<file path="src/rtl/alu_pkg.sv">
// Shared types for the 4-bit ALU board: operand loader state encoding.
package alu_pkg;

  localparam int LOADER_STATE_W = 2;

  typedef enum logic [LOADER_STATE_W-1:0] {
    WAIT_X = 2'd0,
    WAIT_Y = 2'd1,
    READY  = 2'd2
  } loader_state_t;

endpackage

</file>
<file path="src/rtl/key_debouncer.sv">
// Load key conditioning: 2-flop synchronizer, debounce window, one-cycle press pulse.
// The debounce counter exists only when OPERAND_LOADER_DEBOUNCE_EN is defined.
module key_debouncer #(
  parameter int DEBOUNCE_CYCLES = 250000
) (
  input  logic clock,
  input  logic reset,
  input  logic key_n,
  output logic press_pulse
);

  logic sync1;
  logic sync2;
  logic key_level;
  logic key_level_d;

  // NOTE: flops reset to the idle (released) level so reset release never looks like a press.
  always_ff @(posedge clock or negedge reset) begin
    if (!reset) begin
      sync1 <= 1'b1;
      sync2 <= 1'b1;
    end else begin
      sync1 <= key_n;
      sync2 <= sync1;
    end
  end

`ifdef OPERAND_LOADER_DEBOUNCE_EN
  localparam int CNT_W = (DEBOUNCE_CYCLES > 1) ? $clog2(DEBOUNCE_CYCLES) : 1;
  localparam logic [CNT_W-1:0] CNT_LAST = CNT_W'(DEBOUNCE_CYCLES - 1);

  logic [CNT_W-1:0] cnt;

  // The level flips only after the new value has been seen for DEBOUNCE_CYCLES cycles in a row.
  always_ff @(posedge clock or negedge reset) begin
    if (!reset) begin
      key_level <= 1'b1;
      cnt       <= '0;
    end else if (sync2 == key_level) begin
      cnt <= '0;
    end else if (cnt == CNT_LAST) begin
      key_level <= sync2;
      cnt       <= '0;
    end else begin
      cnt <= cnt + CNT_W'(1);
    end
  end
`else
  logic unused_debounce_cfg;
  assign unused_debounce_cfg = (DEBOUNCE_CYCLES >= 1);
  assign key_level = sync2;
`endif

  always_ff @(posedge clock or negedge reset) begin
    if (!reset) begin
      key_level_d <= 1'b1;
    end else begin
      key_level_d <= key_level;
    end
  end

  // High for exactly the one cycle after the debounced level falls; release gives nothing.
  assign press_pulse = key_level_d & ~key_level;

endmodule

</file>
<file path="src/rtl/operand_loader.sv">
// Operand entry sequencer: one debounced key steps X -> Y -> ready, strobing the operand registers.
module operand_loader
  import alu_pkg::*;
#(
  parameter int WIDTH           = 4,
  parameter int DEBOUNCE_CYCLES = 250000
) (
  input  logic                      clock,
  input  logic                      reset,
  input  logic                      key_n,
  input  logic [WIDTH-1:0]          data_in,
  output logic [WIDTH-1:0]          data_out,
  output logic                      load_x,
  output logic                      load_y,
  output logic                      operands_valid,
  output logic [LOADER_STATE_W-1:0] state
);

  loader_state_t state_q;
  loader_state_t state_d;
  logic          press;
  logic          load_x_d;
  logic          load_y_d;
  logic          valid_d;

  key_debouncer #(
    .DEBOUNCE_CYCLES(DEBOUNCE_CYCLES)
  ) u_key (
    .clock      (clock),
    .reset      (reset),
    .key_n      (key_n),
    .press_pulse(press)
  );

  // Strobes, status and the captured value all move on the same edge as the state.
  always_ff @(posedge clock or negedge reset) begin
    if (!reset) begin
      state_q        <= WAIT_X;
      load_x         <= 1'b0;
      load_y         <= 1'b0;
      operands_valid <= 1'b0;
      data_out       <= '0;
    end else begin
      state_q        <= state_d;
      load_x         <= load_x_d;
      load_y         <= load_y_d;
      operands_valid <= valid_d;
      if (load_x_d || load_y_d) begin
        data_out <= data_in;
      end
    end
  end

  // NOTE: every combinational output gets a default first so no latch is inferred.
  always_comb begin
    state_d = state_q;
    case (state_q)
      WAIT_X:  if (press) state_d = WAIT_Y;
      WAIT_Y:  if (press) state_d = READY;
      READY:   if (press) state_d = WAIT_Y;
      default: state_d = WAIT_X;
    endcase
  end

  always_comb begin
    load_x_d = 1'b0;
    load_y_d = 1'b0;
    valid_d  = operands_valid;
    if (press) begin
      case (state_q)
        WAIT_X: begin
          load_x_d = 1'b1;
          valid_d  = 1'b0;
        end
        WAIT_Y: begin
          load_y_d = 1'b1;
          valid_d  = 1'b1;
        end
        READY: begin
          load_x_d = 1'b1;
          valid_d  = 1'b0;
        end
        default: ;
      endcase
    end
  end

  assign state = state_q;

endmodule

</file>
<file path="config.mk">
export PLATFORM = asap7
export DESIGN_NAME = operand_loader
export DESIGN_NICKNAME = d
export VERILOG_FILES = /design/src/rtl/alu_pkg.sv /design/src/rtl/key_debouncer.sv /design/src/rtl/operand_loader.sv
export SDC_FILE = /design/constraint.sdc
export NUM_CORES = 1
export LEC_CHECK = 0
export BUFFER_PORTS_ARGS = -buffer_cell BUFx2_ASAP7_75t_R
export CAP_MARGIN = 15
export CORE_AREA = 2 2 6.1 6.3
export CORNER = BC
export CTS_BUF_LIST = BUFx16f_ASAP7_75t_R
export DETAILED_ROUTE_END_ITERATION = 10
export DIE_AREA = 0 0 8.1 8.3
export GPL_TIMING_DRIVEN = 0
export HOLD_SLACK_MARGIN = 10.0
export PLACE_DENSITY = 0.69
export SYNTH_ARGS = -nofsm -noshare
export SYNTH_HDL_FRONTEND = slang
export SYNTH_HIERARCHICAL = 1
export SYNTH_MINIMUM_KEEP_SIZE = 0
export SYNTH_SLANG_ARGS = --single-unit
</file>
<file path="constraint.sdc">
# times in ps, capacitances in fF
create_clock -name clock -period 220 [get_ports clock]
set_clock_uncertainty 5 [all_clocks]
set_input_delay 11 -clock clock [delete_from_list [all_inputs] [get_ports clock]]
set_output_delay 11 -clock clock [all_outputs]
set_load 5 [all_outputs]
</file>
# Word-level counts from Yosys, hierarchy flattened
# Cells that the tools add are included.
# word_totals
register_bits,12
elab_cells,28
# classes
eq_ne,4
muxes,8
n_bitwise,2
reduce_logical,6
# op_table
cell,count
two-way mux 1 bit,4
two-way mux 2 bit,2
one-hot mux 2 bit (2 select lines),1
AND reduction 2 bit,2
== test 2 x 1 -> 1 bit (second input constant),1
== test 2 bit (second input constant),1
zero test 2 bit,1
!= test 2 x 1 -> 1 bit (second input constant),1
!= test 2 bit (second input constant),1
one-hot mux 1 bit (2 select lines),1
nonzero test 2 bit,1
OR reduction 2 bit,1
bitwise AND 1 bit,1
logical OR 1 bit,1
inverter 1 bit,1

# Depth between registers and ports, before layout
# Gate-level depths: netlist of the first run.
# logic_depth
ltp_word,5
mapped_depth,5
mapped_depth_nobuf,5

# Modules after synthesis
# Netlist of the first run, hierarchy kept.
# by_module_without_submodules
module,n_inst,cells_per_inst,area_per_inst_um2,seq_area_each_um2
operand_loader,1,37,5.642,3.412
key_debouncer,1,7,1.458,1.137

# Least setup slack after synthesis of the first run
# No wires, ideal clock.
# synth_path
path_type,register to register
from,reg u_key.sync2 (netlist: u_key/key_level)
to,reg data_out[0]
t_arrival_ps,113.8
required_ps,200.3
path_slack_ps,86.5
path_stages_with_launch,6
period_less_slack_ps,133.5
path_cell_list,DFFASRHQNx1 INVx4 NOR2x2 OAI21x1 NAND2x1 OA21x2
# synth_via
elab_chain_cells,4
elab_cells_between_ends,5
classes_between,mux: 2; bitwise: 2; reduce/logical: 1
# synth_lines
item,line_no,source
from (decl),key_debouncer.sv:13,logic sync2;
from (signal assigned),key_debouncer.sv:24,sync2 <= sync1;
inverter 1 bit *,key_debouncer.sv:63,assign press_pulse = key_level_d & ~key_level;
bitwise AND 1 bit *,key_debouncer.sv:63,
via press,operand_loader.sv:21,logic press;
two-way mux 1 bit,operand_loader.sv:69,if (press) begin
logical OR 1 bit *,operand_loader.sv:48,if (load_x_d || load_y_d) begin
to (signal assigned),operand_loader.sv:49,data_out <= data_in;
to (decl),operand_loader.sv:12,"output logic [WIDTH-1:0] data_out,"
# The timed path passes the listed nets; every way through them passes the cells marked *.
# A chain may end at the register's enable or synchronous reset.

# Worst setup path in the final report of the first run
# layout_path
from,reg u_key.sync2 (netlist: u_key/key_level)
to,reg data_out[2]
# The elaborated chain is that of the path after synthesis.

==> results.md, run 1 <==
* Outcome: completed
* Post-synthesis register bit count at 12
* Yosys cell types at 15
* Die height at 8.300 um
* WL/cell at 1.145 um
* First-pass GRT wire length at 217 um
* Vias at 484
* Placed cells at 99
* Tightest Hold Check Type: in -> reg
* Layout cell share with drive strength beyond 1 at 52.87%
* Post-layout nets at 95
* Gr usage total at 2.711%
* Synth area leaders: DFFASRHQNx1 (64%), OA21x2 (7.2%), INVx1 (5.5%), NAND2x1 (4.9%), AND3x4 (2.9%)
* CORE AREA at 16.18 sq um
* H-tree levels at 1
* Post-synth top area share at 64.07%
* Root Buffer: BUFx16f
* Clock transition at path regs at 7 ps
* Setup Viol. Count Final at 0
* DRT iter0 DRCs at 7
* Ports at 16
* Mean Syn Cell Area at 0.1614 sq um
* Synth Instances at 44
* RSZ-0062 raised after global routing: no
* Port buffer count at 15
* Slew Limit Fails at 0
* Initial Util at 43.87%
* Hold Violations, Final at 0
* Area of the multi-input gates at 1.852 sq um
* GR Overflow Total at 0
* Critical Path End Type: register
* # diodes at 0
* Async set-reset flop share out of synthesis at 100.0%
* VDD IR max at 9.301 mV
* Worst slew pin tran at 55.75 ps
* CP Cell Sequence: INVx4, NOR2x2, OAI21x1, NAND2x1, OA21x2
* WS Path Type: reg -> reg
* Most frequent cell after synthesis: DFFASRHQNx1
* PwrDens at 30,470 nW/um^2
* Num CTS Buffers at 3
* # fillers at 86
* Buffers & Inverters on Critical Path at 1
* Tcrit/Tclk final at 64.27%
* Worst-path fanout max at 8
* RePlAce Congestion at 0.4871
* Layout area overhead at 62.64%
* Sequential share of the synthesized area at 64.07%
* Max Freq at 7072 MHz
* Final hold slack at 14.29 ps
* Pwr Total at 0.3519 mW
* Lkg Pwr at 5.492 nW
* Largest net degree at the start of global routing at 13
* Post-synth top cells: DFFASRHQNx1 (12), INVx1 (9), OA21x2 (5), NAND2x1 (4)
* Vias in the first global route at 473
* Clock Path Buffers at 2
* WL final at 134 um
* Setup crit start kind: register
* Post-route DRC at 0
* Slowest CP cell: DFFASRHQNx1
* Vias/cell at 4.137
* Crit path max-delay family: flip-flops
* Post-synth top flop: DFFASRHQNx1
* CP Data Required Time at 229 ps
* Crit path DAT at 150 ps
* Maxcap violations at 0
* Post-Layout Cell Count at 117
* Number of routed nets with antenna violations at 0
* Relative slew margins at 82.58%
* Die W at 8.100 um
* Skew-Pair Late Insertion Delay at 27 ps
* Cell Area, Synth at 7.100 sq um
* Row cnt at 15
* Final HPWL DP at 102.3 um
* Slowest stage delay, CP at 46 ps
* CTS tree: done
* Setup TNS at 0 ps
* Total clock sinks at 12
* Die footprint at 67.23 sq um
* Setup Fix Bufs, Post-CTS at 0
* Largest area contributor in the netlist: DFFASRHQNx1
* Post-layout min period at 141.4 ps
* Total number of yosys warnings at 33
* Sequential cell area at 4.549 sq um
* Pre-antenna DRT Iters at 2
-- flip-flops by register name, indices dropped and copies added (netlist names) --
register / cells
u_key/key_level: 1
load_x: 1
u_key/sync1: 1
operands_valid: 1
load_y: 1
state: 2
u_key/key_level_d: 1
data_out: 4
-- through the flow --
step | instance area (sq um) | utilization [%] | setup WS [ps]
2_1_floorplan | 7.538 | - | 86.46
3_3_place_gp | 9.506 | 58.74 | 80.91
3_5_place_dp | 9.506 | 58.74 | 79.79
4_1_cts | 11.55 | 71.35 | 79.03
5_1_grt | 11.55 | 71.35 | 74.63
6_report | 11.55 | 71.35 | 78.60
-- area by class of cell --
cell class	instances	area share (%)
sequential	12	39.39
timing repair buffer	29	18.31
clock buffer	3	8.333
tap	30	7.576
inverter	12	5.303
clock inverter	1	0.5050
tie	12	4.545
multi-input combinational	18	16.04
-- cells in the final DEF (no fill, tap or decap) --
master | netlist | routed
INVx2 | 1 | 2
OR2x2 | 2 | 2
NAND2x1 | 4 | 4
INVx3 | 1 | 1
NOR2x1 | 1 | 1
OAI21x1 | 1 | 1
AND3x4 | 1 | 1
OA21x2 | 5 | 5
INVx1 | 9 | 9
DFFASRHQNx1 | 12 | 12
AND2x2 | 1 | 1
BUFx16f | 0 | 3
INVx4 | 1 | 1
NOR2x2 | 1 | 1
TIEHIx1 | 2 | 12
AND3x1 | 2 | 2
BUFx2 | 0 | 29
-- metal layers --
metal  wire, um  track usage (%)  vias up
M6            0                0        0
M1            -                -      200
M4           16            2.340       12
M3           59            4.457       23
M7            0                0        -
M5            8            1.867        0
M2           50            4.934      249
-- tightest hold or removal path, cell delays in order --
cell	delay, ps
BUFx2	11
BUFx2	12
BUFx2	12
BUFx2	12
-- cell families (layout without fill, tap and decap cells) --
logic type / Yosys count / in the layout / synth area share, %
compound gates: 6 / 6 / 8.830
other cells: 2 / 12 / 1.232
buf+inv: 12 / 45 / 8.624
flops: 12 / 12 / 64.07
simple gates: 12 / 12 / 17.25
-- timing repair --
action / in CTS / in global routing
hold endpoints to repair: 17 / 0
hold buffers: 14 / 0
resized for setup: 0 / 0
-- path summary, 6_finish.rpt --
kind,from,endpoint,slack (ps),cells past startpoint
max,u_key/key_level,data_out[2],79,5
min,key_n,u_key/sync1,14,4
max reg2reg,u_key/key_level,data_out[2],79,5
min reg2reg,u_key/sync1,u_key/key_level,27,1
max in group asynchronous,reset,u_key/sync1,168,4
min in group asynchronous,reset,operands_valid,16,4
-- power breakdown --
| part | total [mW] | switching, mW | internal [mW] |
|---|---|---|---|
| Clock | 0.165 | 0.0392 | 0.125 |
| Combinational | 0.0858 | 0.0478 | 0.0380 |
| Sequential | 0.101 | 0.0133 | 0.0881 |
| Total | 0.352 | 0.100 | 0.252 |
No activity file was read; power rests on OpenSTA's default activity.
==> run 2, diff against run 1 <==
==> constraint.sdc (replaced) <==
# times in ps, capacitances in fF
create_clock -name clock -period 150 [get_ports clock]
set_clock_uncertainty 5 [all_clocks]
set_input_delay 7.5 -clock clock [delete_from_list [all_inputs] [get_ports clock]]
set_output_delay 7.5 -clock clock [all_outputs]
set_load 5 [all_outputs]
==> results.md, run 2 (synthesis gave the netlist of run 1 again) <==
* Clock Path Buffers at 2 (unchanged)
* Layout area overhead at 63.67% (was 62.64%)
* WL/cell at 1.144 um (was 1.145 um)
* WL final at 135 um (was 134 um)
* M4 routed WL at 19 um (was 16 um)
* Clock transition at path regs at 7 ps (about the same)
* Crit path max-delay family: flip-flops (unchanged)
* Post-layout nets at 96 (was 95)
* Die W at 8.100 um (unchanged)
* Pwr Total at 0.5168 mW (was 0.3519 mW)
* FF-to-FF setup slack at 8 ps (was 79 ps)
* Lkg Pwr at 5.535 nW (was 5.492 nW)
* Slowest stage delay, CP at 46 ps (about the same)
* Layout cell share with drive strength beyond 1 at 53.41% (was 52.87%)
* Number of routed nets with antenna violations at 0 (unchanged)
* Vias in the first global route at 479 (was 473)
* M2 wire length at 46 um (was 50 um)
* RR Endpoint: data_out[2] (unchanged)
* Maxcap violations at 0 (unchanged)
* Initial Util at 43.87% (unchanged)
* Clock power frac at 46.8% (about the same)
* CTS resizes at 0 (unchanged)
* Slew Limit Fails at 0 (unchanged)
* Num CTS Buffers at 3 (unchanged)
* First-pass GRT wire length at 220 um (was 217 um)
* Total clock sinks at 12 (unchanged)
* Worst slew pin tran at 55.79 ps (was 55.75 ps)
* Relative slew margins at 82.56% (was 82.58%)
* PwrDens at 44,470 nW/um^2 (was 30,470 nW/um^2)
* Largest register FFs at 4 (unchanged)
* H-tree levels at 1 (unchanged)
* CP Data Required Time at 159 ps (was 229 ps)
* Max Freq at 7059 MHz (was 7072 MHz)
* # fillers at 88 (was 86)
* RePlAce Congestion at 0.4871 (unchanged)
* CP Cell Sequence: INVx4, NOR2x2, OAI21x1, NAND2x1, OA21x2 (unchanged)
* R2R Path Start: u_key/key_level (unchanged)
* Root Buffer: BUFx16f (unchanged)
* Gate power share at 24.5% (was 24.4%)
* Internal power at 0.3694 mW (was 0.2516 mW)
* Slowest CP cell: DFFASRHQNx1 (unchanged)
* Most frequent cells in the layout: BUFx2 (30), DFFASRHQNx1 (12), TIEHIx1 (12) (was BUFx2 (29), DFFASRHQNx1 (12), TIEHIx1 (12))
* Outcome: completed (unchanged)
* Setup crit start kind: register (unchanged)
* Placement Cell Area at 9.506 sq um (unchanged)
* Tightest Hold Check Type: in -> async (was in -> reg)
* Post-route DRC at 0 (unchanged)
* Post-layout min period at 141.7 ps (was 141.4 ps)
* R2R cell count at 5 (unchanged)
* Setup TNS at 0 ps (unchanged)
* Die footprint at 67.23 sq um (unchanged)
* GR Overflow Total at 0 (unchanged)
* Hold Violations, Final at 0 (unchanged)
* Worst-path fanout max at 8 (unchanged)
* # diodes at 0 (unchanged)
* Reg power frac at 28.8% (about the same)
* Skew-Pair Late Insertion Delay at 27 ps (about the same)
* Tcrit/Tclk final at 94.44% (was 64.27%)
* Placed cells at 99 (unchanged)
* Switching part of the total at 28.51% (was 28.50%)
* CTS tree: done (unchanged)
* M3 routed WL at 61 um (was 59 um)
* Pre-antenna DRT Iters at 2 (unchanged)
* Post-Layout Cell Count at 118 (was 117)
* Commonest non-fill, non-tap cell in the layout: BUFx2 (unchanged)
* Setup Fix Bufs, Post-CTS at 0 (unchanged)
* VDD IR max at 13.65 mV (was 9.301 mV)
* Reported net switching power at 0.1474 mW (was 0.1003 mW)
* Final instance area at 11.62 sq um (was 11.55 sq um)
* Die height at 8.300 um (unchanged)
* Vias/cell at 4.178 (was 4.137)
* Port buffer count at 15 (unchanged)
* Gr usage total at 2.753% (was 2.711%)
* Largest net degree at the start of global routing at 13 (unchanged)
* Row cnt at 15 (unchanged)
* Crit path DAT at 151 ps (was 150 ps)
* Critical Path End Type: register (unchanged)
* DRT iter0 DRCs at 6 (was 7)
* Final HPWL DP at 102.3 um (unchanged)
* WS Path Type: reg -> reg (unchanged)
* Buffers & Inverters on Critical Path at 1 (unchanged)
* RSZ-0062 raised after global routing: no (unchanged)
* Reg with most FFs: data_out (unchanged)
* CORE AREA at 16.18 sq um (unchanged)
* Ports at 16 (unchanged)
* Setup Viol. Count Final at 0 (unchanged)
* Vias at 493 (was 484)
==> run 2: cell types whose count changed in the layout (fill, tap and decap cells not counted), sizes merged <==
cell | previous run | this run
BUF | 32 | 33
==> run 2: worst min-delay path: stages <==
cell and delay [ps]:
BUFx2 10, BUFx2 11, BUFx2 11, BUFx2 25
==> run 2: metrics by stage <==
step / hold slack, ps / util (%) / setup slack (ps)
2_1_floorplan: -23.29 / - / 16.46
3_3_place_gp: 3.659 / 58.74 / 10.91
3_5_place_dp: 3.667 / 58.74 / 9.791
4_1_cts: 12.73 / 71.80 / 9.025
5_1_grt: 11.95 / 71.80 / 4.631
6_report: 12.65 / 71.80 / 8.333
==> run 2: power by group through the flow <==
stage               registers, mW  clock network [mW]  logic (mW)
floorplan                   0.149                   0      0.0862
global placement            0.150                   0       0.118
detailed placement          0.150                   0       0.120
CTS                         0.149               0.244       0.128
global route                0.150               0.248       0.132
finish                      0.149               0.242       0.126
==> run 2: worst max path at each step <==
stage	startpoint	end	slack, ps	depth (start not counted)
final	u_key/key_level	data_out[2]	8	5
after global routing	u_key/key_level	data_out[3]	5	5
after CTS	u_key/key_level	data_out[3]	9	5
after detailed placement	u_key/key_level	data_out[1]	10	5
after global placement	u_key/key_level	data_out[0]	11	5
after floorplan	u_key/key_level	data_out[0]	16	5
==> run 2: final cells by class <==
class	count	area [sq um]	area share [%]
clock buffers	3	0.9623	8.281
clock inverters	1	0.05832	0.5019
inverters	12	0.6124	5.270
multi-input cells	18	1.852	15.93
flip-flops and latches	12	4.549	39.15
well taps	30	0.8748	7.528
tie cells	12	0.5249	4.517
repair buffers	30	2.187	18.82
==> run 2: per-layer routing <==
metal  part of all wire (%)  vias up  track usage (%)
M5                      5.9        0            1.867
M2                       34      252            4.777
M1                        -      202                -
M6                        0        0                0
M3                       45       27            4.643
M7                        0        -                0
M4                       14       12            2.519
==> run 2: what timing repair did <==
item	in CTS	in global routing
endpoints found under the setup margin	0	0
hold buffers	15	0
hold endpoints to repair	17	0
